--- src/rtl/aes_frame_loader_pkg.sv ---
// Shared constants and FSM state type for the AES frame loader.
package aes_frame_pkg;

  localparam logic [7:0]  HDR_DEFAULT = 8'hA5;
  localparam logic [7:0]  TYPE_MSG    = 8'h00;
  localparam logic [7:0]  TYPE_KEYMSG = 8'h01;
  localparam int unsigned BLK_BYTES   = 16;

  typedef enum logic [2:0] {
    ST_IDLE,
    ST_TYPE,
    ST_KEY,
    ST_MSG,
    ST_CSUM,
    ST_HOLD
  } state_t;

endpackage

--- src/rtl/aes_frame_loader_if.sv ---
// Byte-stream input, committed block output and error pulses of the frame loader.
interface aes_frame_loader_if;

  logic [7:0]   byte_in;
  logic         byte_valid;
  logic         byte_ready;
  logic [127:0] msg_out;
  logic [127:0] key_out;
  logic         out_valid;
  logic         out_ready;
  logic         key_loaded;
  logic         err_csum;
  logic         err_frame;
  logic         err_timeout;

  modport slave (
    input  byte_in, byte_valid, out_ready,
    output byte_ready, msg_out, key_out, out_valid, key_loaded,
           err_csum, err_frame, err_timeout
  );

  modport master (
    output byte_in, byte_valid, out_ready,
    input  byte_ready, msg_out, key_out, out_valid, key_loaded,
           err_csum, err_frame, err_timeout
  );

endinterface

--- src/rtl/aes_frame_loader_timer.sv ---
// Inter-byte idle counter; expire is asserted while the count sits at TIMEOUT_CYC.
module frame_timeout_timer #(
  parameter int unsigned TIMEOUT_CYC = 1_000_000
) (
  input  logic clk,
  input  logic rst,
  input  logic clear,
  input  logic enable,
  output logic expire
);

  localparam int unsigned W = $clog2(TIMEOUT_CYC + 1);
  localparam logic [W-1:0] LIMIT = W'(TIMEOUT_CYC);

  logic [W-1:0] cnt_q, cnt_d;

  always_ff @(posedge clk) begin
    if (rst) cnt_q <= '0;
    else     cnt_q <= cnt_d;
  end

  always_comb begin
    cnt_d = cnt_q;
    if (clear)                        cnt_d = '0;
    else if (enable && cnt_q != LIMIT) cnt_d = cnt_q + 1'b1;
  end

  // A byte accepted in the expiry cycle wins over the timeout.
  assign expire = enable && !clear && (cnt_q == LIMIT);

endmodule

--- src/rtl/aes_frame_loader.sv ---
// Parses HDR/TYPE/payload/CSUM byte frames into a 128-bit message and key for the AES wrapper.
module aes_frame_loader
  import aes_frame_pkg::*;
#(
  parameter int unsigned TIMEOUT_CYC = 1_000_000,
  parameter logic [7:0]  HDR_BYTE    = HDR_DEFAULT
) (
  input logic               clk,
  input logic               rst,
  aes_frame_loader_if.slave bus
);

  localparam logic [3:0] LAST_IDX = 4'(BLK_BYTES - 1);

  state_t       state_q, state_d;
  logic [127:0] msg_sh_q, msg_sh_d;
  logic [127:0] key_sh_q, key_sh_d;
  logic [127:0] msg_q, msg_d;
  logic [127:0] key_q, key_d;
  logic [7:0]   acc_q, acc_d;
  logic [3:0]   cnt_q, cnt_d;
  logic         is_key_q, is_key_d;
  logic         key_loaded_q, key_loaded_d;
  logic         err_csum_q, err_csum_d;
  logic         err_frame_q, err_frame_d;
  logic         err_timeout_q, err_timeout_d;

  logic ready, byte_acc, in_frame, tmr_clear, tmr_expire;

  assign ready     = !rst && (state_q != ST_HOLD);
  assign byte_acc  = bus.byte_valid && ready;
  assign in_frame  = (state_q == ST_TYPE) || (state_q == ST_KEY) ||
                     (state_q == ST_MSG)  || (state_q == ST_CSUM);
  assign tmr_clear = byte_acc || !in_frame;

  frame_timeout_timer #(.TIMEOUT_CYC(TIMEOUT_CYC)) u_timer (
    .clk    (clk),
    .rst    (rst),
    .clear  (tmr_clear),
    .enable (in_frame),
    .expire (tmr_expire)
  );

  always_ff @(posedge clk) begin
    if (rst) begin
      state_q       <= ST_IDLE;
      msg_sh_q      <= '0;
      key_sh_q      <= '0;
      msg_q         <= '0;
      key_q         <= '0;
      acc_q         <= '0;
      cnt_q         <= '0;
      is_key_q      <= 1'b0;
      key_loaded_q  <= 1'b0;
      err_csum_q    <= 1'b0;
      err_frame_q   <= 1'b0;
      err_timeout_q <= 1'b0;
    end else begin
      state_q       <= state_d;
      msg_sh_q      <= msg_sh_d;
      key_sh_q      <= key_sh_d;
      msg_q         <= msg_d;
      key_q         <= key_d;
      acc_q         <= acc_d;
      cnt_q         <= cnt_d;
      is_key_q      <= is_key_d;
      key_loaded_q  <= key_loaded_d;
      err_csum_q    <= err_csum_d;
      err_frame_q   <= err_frame_d;
      err_timeout_q <= err_timeout_d;
    end
  end

  always_comb begin
    state_d       = state_q;
    msg_sh_d      = msg_sh_q;
    key_sh_d      = key_sh_q;
    msg_d         = msg_q;
    key_d         = key_q;
    acc_d         = acc_q;
    cnt_d         = cnt_q;
    is_key_d      = is_key_q;
    key_loaded_d  = key_loaded_q;
    err_csum_d    = 1'b0;
    err_frame_d   = 1'b0;
    err_timeout_d = 1'b0;

    unique case (state_q)
      ST_IDLE: begin
        if (byte_acc && bus.byte_in == HDR_BYTE) begin
          state_d  = ST_TYPE;
          msg_sh_d = '0;
          key_sh_d = '0;
        end
      end
      ST_TYPE: begin
        if (byte_acc) begin
          cnt_d = '0;
          acc_d = bus.byte_in;
          if (bus.byte_in == TYPE_MSG) begin
            is_key_d = 1'b0;
            state_d  = ST_MSG;
          end else if (bus.byte_in == TYPE_KEYMSG) begin
            is_key_d = 1'b1;
            state_d  = ST_KEY;
          end else begin
            err_frame_d = 1'b1;
            state_d     = ST_IDLE;
          end
        end
      end
      ST_KEY: begin
        if (byte_acc) begin
          key_sh_d = {key_sh_q[119:0], bus.byte_in};
          acc_d    = acc_q ^ bus.byte_in;
          cnt_d    = cnt_q + 1'b1;
          if (cnt_q == LAST_IDX) state_d = ST_MSG;
        end
      end
      ST_MSG: begin
        if (byte_acc) begin
          msg_sh_d = {msg_sh_q[119:0], bus.byte_in};
          acc_d    = acc_q ^ bus.byte_in;
          cnt_d    = cnt_q + 1'b1;
          if (cnt_q == LAST_IDX) state_d = ST_CSUM;
        end
      end
      ST_CSUM: begin
        if (byte_acc) begin
          if (bus.byte_in == acc_q) begin
            msg_d   = msg_sh_q;
            state_d = ST_HOLD;
            if (is_key_q) begin
              key_d        = key_sh_q;
              key_loaded_d = 1'b1;
            end
          end else begin
            err_csum_d = 1'b1;
            state_d    = ST_IDLE;
          end
        end
      end
      ST_HOLD: begin
        if (bus.out_ready) state_d = ST_IDLE;
      end
      default: state_d = ST_IDLE;
    endcase

    if (tmr_expire) begin
      err_timeout_d = 1'b1;
      state_d       = ST_IDLE;
    end
  end

  always_comb begin
    bus.byte_ready  = ready;
    bus.out_valid   = (state_q == ST_HOLD);
    bus.msg_out     = msg_q;
    bus.key_out     = key_q;
    bus.key_loaded  = key_loaded_q;
    bus.err_csum    = err_csum_q;
    bus.err_frame   = err_frame_q;
    bus.err_timeout = err_timeout_q;
  end

endmodule

--- src/flat_wrapper.sv ---
// flat-port wrapper written by rule: the top's interface ports become plain ports
module aes_frame_loader_flat import aes_frame_pkg::*;
#(
  parameter int unsigned TIMEOUT_CYC = 1_000_000,
  parameter logic [7:0]  HDR_BYTE    = HDR_DEFAULT
)
  (clk, rst, bus_byte_in, bus_byte_valid, bus_out_ready, bus_byte_ready, bus_msg_out, bus_key_out, bus_out_valid, bus_key_loaded, bus_err_csum, bus_err_frame, bus_err_timeout);
  aes_frame_loader_if bus_i ();
  input logic clk;
  input logic rst;
  input wire logic [$bits(bus_i.byte_in)-1:0] bus_byte_in;
  input wire logic [$bits(bus_i.byte_valid)-1:0] bus_byte_valid;
  input wire logic [$bits(bus_i.out_ready)-1:0] bus_out_ready;
  output wire logic [$bits(bus_i.byte_ready)-1:0] bus_byte_ready;
  output wire logic [$bits(bus_i.msg_out)-1:0] bus_msg_out;
  output wire logic [$bits(bus_i.key_out)-1:0] bus_key_out;
  output wire logic [$bits(bus_i.out_valid)-1:0] bus_out_valid;
  output wire logic [$bits(bus_i.key_loaded)-1:0] bus_key_loaded;
  output wire logic [$bits(bus_i.err_csum)-1:0] bus_err_csum;
  output wire logic [$bits(bus_i.err_frame)-1:0] bus_err_frame;
  output wire logic [$bits(bus_i.err_timeout)-1:0] bus_err_timeout;
  assign bus_i.byte_in = bus_byte_in;
  assign bus_i.byte_valid = bus_byte_valid;
  assign bus_i.out_ready = bus_out_ready;
  assign bus_byte_ready = bus_i.byte_ready;
  assign bus_msg_out = bus_i.msg_out;
  assign bus_key_out = bus_i.key_out;
  assign bus_out_valid = bus_i.out_valid;
  assign bus_key_loaded = bus_i.key_loaded;
  assign bus_err_csum = bus_i.err_csum;
  assign bus_err_frame = bus_i.err_frame;
  assign bus_err_timeout = bus_i.err_timeout;
  aes_frame_loader #(.TIMEOUT_CYC(TIMEOUT_CYC), .HDR_BYTE(HDR_BYTE)) u_core (.clk(clk), .rst(rst), .bus(bus_i));
endmodule
--- config.mk ---
export PLATFORM = asap7
export DESIGN_NAME = aes_frame_loader_flat
export DESIGN_NICKNAME = d
export VERILOG_FILES = /design/src/rtl/aes_frame_loader_pkg.sv /design/src/rtl/aes_frame_loader_if.sv /design/src/rtl/aes_frame_loader_timer.sv /design/src/rtl/aes_frame_loader.sv /design/src/flat_wrapper.sv
export SDC_FILE = /design/constraint.sdc
export NUM_CORES = 1
export LEC_CHECK = 0
export BUFFER_PORTS_ARGS = -buffer_cell BUFx2_ASAP7_75t_R
export CAP_MARGIN = 15
export CORE_MARGIN = 2
export CORE_UTILIZATION = 64
export CORNER = TC
export DETAILED_ROUTE_END_ITERATION = 10
export HOLD_SLACK_MARGIN = 6.0
export PLACE_DENSITY = 0.87
export SETUP_SLACK_MARGIN = 2.0
export SLEW_MARGIN = 20
export SYNTH_ARGS = -nofsm -noshare
export SYNTH_HDL_FRONTEND = slang
export SYNTH_SLANG_ARGS = --single-unit
--- constraint.sdc ---
# times in ps, capacitances in fF
create_clock -name clk -period 594 [get_ports clk]
set_clock_uncertainty 10 [all_clocks]
set_input_delay 118.8 -clock clk [delete_from_list [all_inputs] [get_ports clk]]
set_output_delay 118.8 -clock clk [all_outputs]
set_load 0.5 [all_outputs]
Yosys cells after proc, flatten, opt, wreduce, memory -nomap -nowiden
Index checks and enable logic that the tools add are counted.
Word-level totals
  register bits after elaboration: 552
  input bits: 12
  logic and storage cells: 99
Operators by class
  add/subtract/negate cells: 2
  equal/unequal tests: 21
  muxes and demuxes: 28
  bitwise logic cells: 4
  reduce and logical (&&, ||, !) cells: 31
Operators by type and width (count)
  128-bit one-hot mux with 2 select lines: 2
  128-bit two-way mux: 3
  3-bit two-way mux: 10
  20-bit by 1-bit adder with 20-bit output (second input constant): 1
  20-bit == test (second input constant): 1
  20-bit != test (second input constant): 1
  3-bit one-hot mux with 6 select lines: 1
  8-bit two-way mux: 2
  8-bit one-hot mux with 2 select lines: 1
  3-bit AND reduction: 5
  2-bit by 1-bit != test with 1-bit output (second input constant): 6
  8-bit by 1-bit == test with 1-bit output (second input constant): 1
  8-bit == test: 1
  8-bit == test (second input constant): 1
  8-bit logical NOT: 1
  4-bit two-way mux: 2
  4-bit one-hot mux with 2 select lines: 1
  8-bit AND reduction: 1
  2-bit nonzero test: 4
  8-bit XOR: 1
  3-bit by 2-bit == test with 1-bit output (second input constant): 2
  3-bit == test (second input constant): 2
  1-bit logical AND: 6
  2-bit != test (second input constant): 3
  other kinds (14): 27

Logic depth before layout (Yosys ltp)
Gate-level depths: netlist of run 1.
  word-level depth: 10
  mapped depth: 10
  depth with buffers taken out: 6

By module
From an unflattened synthesis of run 1, not the netlist that was laid out.
Second synthesis, totals
  cells, all modules: 2611
  area total of the unflattened synthesis: 341.055 sq um
By module, submodules not included
  aes_frame_loader: instances 1, cells an instance 2485, area an instance 324.959 sq um
  frame_timeout_timer: instances 1, cells an instance 126, area an instance 16.096 sq um

Worst setup path before layout of run 1
OpenSTA, ideal clock, no wires.
  kind: input -> output
  from: input port rst
  to: output port bus_byte_ready
  data arrival time: 272.2 ps
  required time: 465.2 ps
  setup slack: 193.0 ps
  stages on the path: 6
  buffers on the path: 4
  path through: BUFx3 > INVx1 > BUFx2 > BUFx2 > BUFx2 > AND2x2
Between the ends
  cells in the longest elaborated chain, start to end: 2
RTL lines
  start: declaration: RTL line flat_wrapper.sv:10  | input logic rst;
  1-bit logical NOT: RTL line aes_frame_loader.sv:30  | assign ready = !rst && (state_q != ST_HOLD);
  1-bit logical AND: RTL line aes_frame_loader.sv:30
  end: declaration: RTL line flat_wrapper.sv:14  | output wire logic [$bits(bus_i.byte_ready)-1:0] bus_byte_ready;
Every way passes these cells.

Final worst setup path of run 1
  from: register u_core.state_q[2]
  to: register u_core.msg_sh_q[109]
Between the ends
  cells in the longest elaborated chain, start to end: 6
  elaborated cells between the ends (all ways): 11
  classes of those cells: eq/ne: 4; mux: 1; reduce/logical: 6
RTL lines
  start: declaration: RTL line aes_frame_loader.sv:15  | state_t state_q, state_d;
  start signal: assignment: RTL line aes_frame_loader.sv:59  | state_q <= state_d;
  3-bit != test: RTL line aes_frame_loader.sv:30
  1-bit logical AND: RTL line aes_frame_loader.sv:30
  1-bit logical AND: RTL line aes_frame_loader.sv:31  | assign byte_acc = bus.byte_valid && ready;
  1-bit logical AND: RTL line aes_frame_loader.sv:90  | if (byte_acc && bus.byte_in == HDR_BYTE) begin
  2-bit by 1-bit != test with 1-bit output (no source line)
  3-bit AND reduction (no source line)
  end signal: assignment: RTL line aes_frame_loader.sv:60  | msg_sh_q <= msg_sh_d;
  end: declaration: RTL line aes_frame_loader.sv:16  | logic [127:0] msg_sh_q, msg_sh_d;
Parallel ways exist; a longest one is shown, timed or not.
A chain may end at the register's enable or synchronous reset.

==> flow_summary.json, run 1 <==
{
  "r2r_cells": 6,
  "regArea_um2": 161,
  "avgSynthCellArea_um2": 0.139,
  "slew_violations": 0,
  "hold_viol": 0,
  "postCtsSetupRepairBufs": 0,
  "p_total_uw": 1930,
  "yosys_warnings": 1,
  "gp_congestion": 0.564,
  "nNetsFinal": 2546,
  "final_common_cell": "DFFHQNx1",
  "maxCapViolCount": 0,
  "grt_max_degree": 206,
  "drt.antenna.violating_nets": 0,
  "clk_path_buf_depth": 3,
  "run_status": "finished clean",
  "arrival_ps": 538,
  "cts_tree": "done",
  "ctsResizeCount": 0,
  "ys_async_sr_fraction": 0,
  "vias_per_cell": 7.85,
  "min-delay-start": "rst",
  "numCtsBuffers": 29,
  "criticalPathCategory": "flop to flop",
  "synth_seq_cells": 552,
  "worstHoldEndpoint": "u_core.key_sh_q[17]$_SDFFE_PP0P_",
  "r2r_slack_ps": 127,
  "vdd_drop_max_mv": 3.14,
  "fmaxAchievable_ghz": 2.14,
  "worstReg2RegStart": "u_core.state_q[2]$_SDFFE_PP0P_",
  "hpwlAfterDp_mm": 4.45,
  "worst_pin_slew_ps": 233,
  "period_needed_ps": 467,
  "min_path_type": "primary input to flop",
  "grt_pass1_vias": 19200,
  "end_kind": "flop",
  "dr.pass1.iters": 4,
  "setup-tns-final_ps": 0,
  "clkSinkCount": 552,
  "drcViolationCount": 0,
  "clkTransAtPathRegs_ps": 24,
  "synth_area_um2": 332,
  "fin_cells": 2721,
  "htreeDepth": 1,
  "setup_viol": 0,
  "dp_cells": 2663,
  "start_util": 0.653,
  "synthFlopType": "DFFHQNx1",
  "die_y_um": 26.8,
  "vias": 21400,
  "finalCritPeriodShare": 0.786,
  "drive_gt1_frac": 0.373,
  "worst_ep_required_time_ps": 665,
  "synth_nets": 2406,
  "holdBufCountCts": 0,
  "detailed_place.area_um2": 342,
  "syn2layout_area_growth_pct": 7.81,
  "multiInputGateArea_um2": 140,
  "io_buffers": 273,
  "drt-total-wl_mm": 6.59,
  "fill_cells": 2284,
  "clk_latency_ps": 101,
  "grt_overflow": 0,
  "fin_util": 0.704,
  "die_area_um2": 716,
  "crit_fanout": 46,
  "ys_seq_area_frac": 0.485,
  "setup.worst_path.start_class": "flop",
  "grt.total_usage": 0.106,
  "cts-root-buf": "BUFx8",
  "grt_pass1_wl_mm": 10.2,
  "rsz0062_at_grt": "false",
  "rows": 83,
  "p_leak_uw": 0.378,
  "avgRoutedWirePerCell_um": 2.42,
  "synth.distinct_cells": 32,
  "design_area_um2": 358,
  "ios": 274,
  "antennaDiodeCount": 0,
  "core_um2": 508,
  "die_w_um": 26.8,
  "mostFrequentLayoutCells": "DFFHQNx1, INVx1, BUFx2, NAND2x1, OA211x2",
  "r2r-end": "u_core.msg_sh_q[109]$_SDFFE_PP0P_",
  "netlist_instances": 2394,
  "p_per_area_mw_per_mm2": 5400,
  "hold_depth": 2,
  "drtIter0Drc": 720,
  "slew_headroom": 0.271
}
-- synth_stat cells (5+ instances only) --
cell type | count | area [µm²]
OAI21x1 | 10 | 1.17
DFFHQNx1 | 552 | 161
AND4x1 | 11 | 1.12
OA211x2 | 261 | 30.4
BUFx6f | 5 | 0.729
BUFx3 | 36 | 3.15
NOR2x1 | 155 | 13.6
OA21x2 | 155 | 15.8
NAND2x1 | 267 | 23.4
BUFx12f | 11 | 2.89
BUFx2 | 144 | 10.5
OAI22x1 | 128 | 18.7
AND3x1 | 23 | 2.01
BUFx4f | 13 | 1.52
OR4x1 | 133 | 13.6
XOR2x2 | 9 | 1.44
AO21x1 | 8 | 0.700
OR3x1 | 16 | 1.40
INVx1 | 284 | 12.4
AND2x2 | 147 | 12.9
AOI21x1 | 5 | 0.583
-- power breakdown --
part           switching [µW]  internal (µW)  total (µW)
Sequential            0.00914           1100        1100
Clock                     391            409         800
Combinational            25.0           6.48        31.7
Total                     416           1510        1930
-- per-layer routing --
metal	global-route usage	part of all wire	wire length [µm]
M7	0	0	0
M6	0	0	0
M5	0.0199	0.033	217
M4	0.0282	0.098	648
M3	0.217	0.49	3250
M2	0.248	0.38	2470
-- worst max-delay path, stage by stage (launching register included) --
cell and delay, ps:
DFFHQNx1 93, OR3x1 64, AND2x4 37, OA211x2 84, BUFx6f 59, OAI22x1 31
AND2x2 27
-- cells by family (layout without fill, tap and decap cells) --
family	Yosys count	in the layout	share of synthesized area
compound gates	569	569	0.204
simple gates	765	765	0.210
flops	552	552	0.485
buf+inv	494	655	0.0942
xor+xnor	14	14	0.00694
-- layout make-up --
class / instances / area share
well taps: 166 / 0.0135
clock buffers: 42 / 0.0314
flip-flops and latches: 552 / 0.450
clock inverters: 10 / 0.00522
repair buffers: 318 / 0.0746
multi-input cells: 1348 / 0.390
inverters: 285 / 0.0350
-- metrics by stage --
stage               worst slack [ps]  hold slack (ps)
floorplan                        193             56.5
global placement                 105             58.1
detailed placement               101             58.3
CTS                              133             50.6
global route                     123             47.7
finish                           127             49.9
-- worst max-delay path by stage --
stage | slack [ps] | endpoint | start | depth (start not counted)
after detailed placement | 101 | u_core.msg_sh_q[34]$_SDFFE_PP0P_ | rst | 8
after CTS | 133 | bus_byte_ready | rst | 5
final | 127 | u_core.msg_sh_q[109]$_SDFFE_PP0P_ | u_core.state_q[2]$_SDFFE_PP0P_ | 6
after floorplan | 193 | bus_byte_ready | rst | 6
after global placement | 105 | u_core.msg_sh_q[25]$_SDFFE_PP0P_ | rst | 8
after global routing | 123 | u_core.msg_sh_q[109]$_SDFFE_PP0P_ | u_core.state_q[2]$_SDFFE_PP0P_ | 6
-- state kept, by name, summed over array words and instances (netlist names), 3 cells and up --
signal	flops
u_core.u_timer.cnt_q	20
u_core.acc_q	8
u_core.bus.key_out	128
u_core.cnt_q	4
u_core.bus.msg_out	128
u_core.state_q	3
u_core.msg_sh_q	128
u_core.key_sh_q	128
Note: power is estimated with default switching activity, not from simulation.
==> run 2: changes to the inputs <==
- CORE_UTILIZATION: 64 -> 59
- PLACE_DENSITY: 0.87 -> 0.82
- clock period: 594 -> 440 ps (I/O delays scaled with it)
==> flow_summary.json, run 2 (synthesized netlist as in run 1, its figures left out) <==
{
  "final_common_cell": "DFFHQNx1",
  "min-delay-start": "rst",
  "vias_per_cell": 7.81,
  "worst_pin_slew_ps": 267,
  "syn2layout_area_growth_pct": 7.74,
  "clk_latency_ps": 103,
  "worstReg2RegStart": "u_core.state_q[0]$_SDFFE_PP0P_",
  "die_y_um": 27.7,
  "hpwlAfterDp_mm": 4.48,
  "grt_pass1_wl_mm": 10.3,
  "die_w_um": 27.7,
  "period_needed_ps": 398,
  "drcViolationCount": 0,
  "setup_viol": 0,
  "fin_util": 0.643,
  "drive_gt1_frac": 0.372,
  "crit_fanout": 10,
  "drtIter0Drc": 840,
  "mostFrequentLayoutCells": "DFFHQNx1, INVx1, BUFx2, NAND2x1, OA211x2",
  "antennaDiodeCount": 0,
  "fin_hold_ws_ps": 24.4,
  "io_buffers": 273,
  "fin_cells": 2726,
  "start_util": 0.597,
  "setup-tns-final_ps": 0,
  "postCtsSetupRepairBufs": 0,
  "min_path_type": "primary input to flop",
  "nNetsFinal": 2542,
  "p_per_area_mw_per_mm2": 7300,
  "htreeDepth": 1,
  "wl_m4_um": 667,
  "run_status": "finished clean",
  "gp_congestion": 0.567,
  "path_cells": "OR3x1 -> AND2x2 -> BUFx2",
  "p_total_uw": 2610,
  "setup.worst_path.start_class": "flop",
  "avgRoutedWirePerCell_um": 2.44,
  "wirelength_m2_mm": 2.51,
  "hold_viol": 0,
  "rsz0062_at_grt": "false",
  "dr.pass1.iters": 4,
  "worst_ep_required_time_ps": 342,
  "grt_overflow": 0,
  "grt_pass1_vias": 19300,
  "grt_max_degree": 261,
  "r2r_cells": 6,
  "ios": 274,
  "vdd_drop_max_mv": 4.22,
  "maxCapViolCount": 0,
  "r2r-end": "u_core.msg_sh_q[37]$_SDFFE_PP0P_",
  "fmaxAchievable_ghz": 2.51,
  "core_um2": 556,
  "cts-root-buf": "BUFx8",
  "dp_cells": 2671,
  "numCtsBuffers": 28,
  "critPathMaxStageDelay_ps": 84,
  "die_area_um2": 768,
  "fill_cells": 2682,
  "p_leak_uw": 0.378,
  "clk_path_buf_depth": 3,
  "grt.total_usage": 0.0995,
  "slew_violations": 0,
  "arrival_ps": 300,
  "cts_tree": "done",
  "vias": 21300,
  "clkSinkCount": 552,
  "slowest_stage": "DFFHQNx1",
  "clkTransAtPathRegs_ps": 19,
  "criticalPathCategory": "flop to output port",
  "drt.antenna.violating_nets": 0,
  "end_kind": "output port",
  "worstHoldEndpoint": "u_core.key_sh_q[13]$_SDFFE_PP0P_",
  "finalCritPeriodShare": 0.904,
  "slew_headroom": 0.166,
  "dr_wl_m3_mm": 3.27,
  "hold_depth": 3,
  "r2r_slack_ps": 44,
  "rows": 87,
  "drt-total-wl_mm": 6.65
}
run 2: cell count changes in the layout (fill, tap and decap cells not counted), sizes merged:
| cell | change |
|---|---|
| CKINVDC | -2 |
| BUF | +1 |
| INV | -2 |
run 2: how the worst max path moves through the flow:
stage | startpoint | endpoint | slack, ps | depth (start not counted)
after floorplan | rst | u_core.bus.key_out[0]$_SDFFE_PP0P_ | 85 | 9
after detailed placement | bus_byte_in[2] | u_core.bus.key_out[69]$_SDFFE_PP0P_ | 33 | 9
after CTS | u_core.state_q[0]$_SDFFE_PP0P_ | bus_byte_ready | 38 | 3
final | u_core.state_q[0]$_SDFFE_PP0P_ | bus_byte_ready | 42 | 3
after global routing | u_core.state_q[0]$_SDFFE_PP0P_ | u_core.msg_sh_q[6]$_SDFFE_PP0P_ | 32 | 6
after global placement | bus_byte_in[2] | u_core.bus.key_out[35]$_SDFFE_PP0P_ | 34 | 8
run 2: power by group:
part	switching (µW)	internal (µW)	leakage (µW)	total, µW
clock	504	578	0.0192	1080
sequential	0.0121	1480	0.121	1480
combinational	33.9	8.37	0.238	42.5
total	538	2070	0.378	2610
run 2: timing repair:
item | in CTS | in global routing
endpoints found under the hold margin | 10 | 0
resized for setup | 0 | 0
hold buffers | 1 | 0
run 2: metal layers:
layer  global-route usage  share of wire  up-vias
M1                      -              -     8287
M2                  0.233           0.38    11600
M3                  0.202           0.49     1226
M4                 0.0289           0.10      198
M5                 0.0185          0.031        0
M6                      0              0        0
M7                      0              0        -
run 2: layout make-up:
type                            instances  area (µm²)  area share
Clock buffer                           46        12.0      0.0337
Sequential cell                       552         161       0.450
Timing Repair Buffer                  315        26.6      0.0744
Tap cell                              174        5.07      0.0142
Clock inverter                          6       0.714     0.00200
Multi-Input combinational cell       1348         140       0.390
Inverter                              285        12.5      0.0350
run 2: metrics by stage:
step                      cell area, µm²  setup WS (ps)
final                                357           42.4
after global routing                 357           31.5
after CTS                            357           38.5
after detailed placement             344           33.4
after global placement               344           34.3
after floorplan                      332           84.6
run 2: worst max-delay path, delay by kind of cell (launching register included):
| family | cells | cell delay (ps) |
|---|---|---|
| buf+inv | 1 | 19 |
| flops | 1 | 84 |
| simple gates | 2 | 94 |
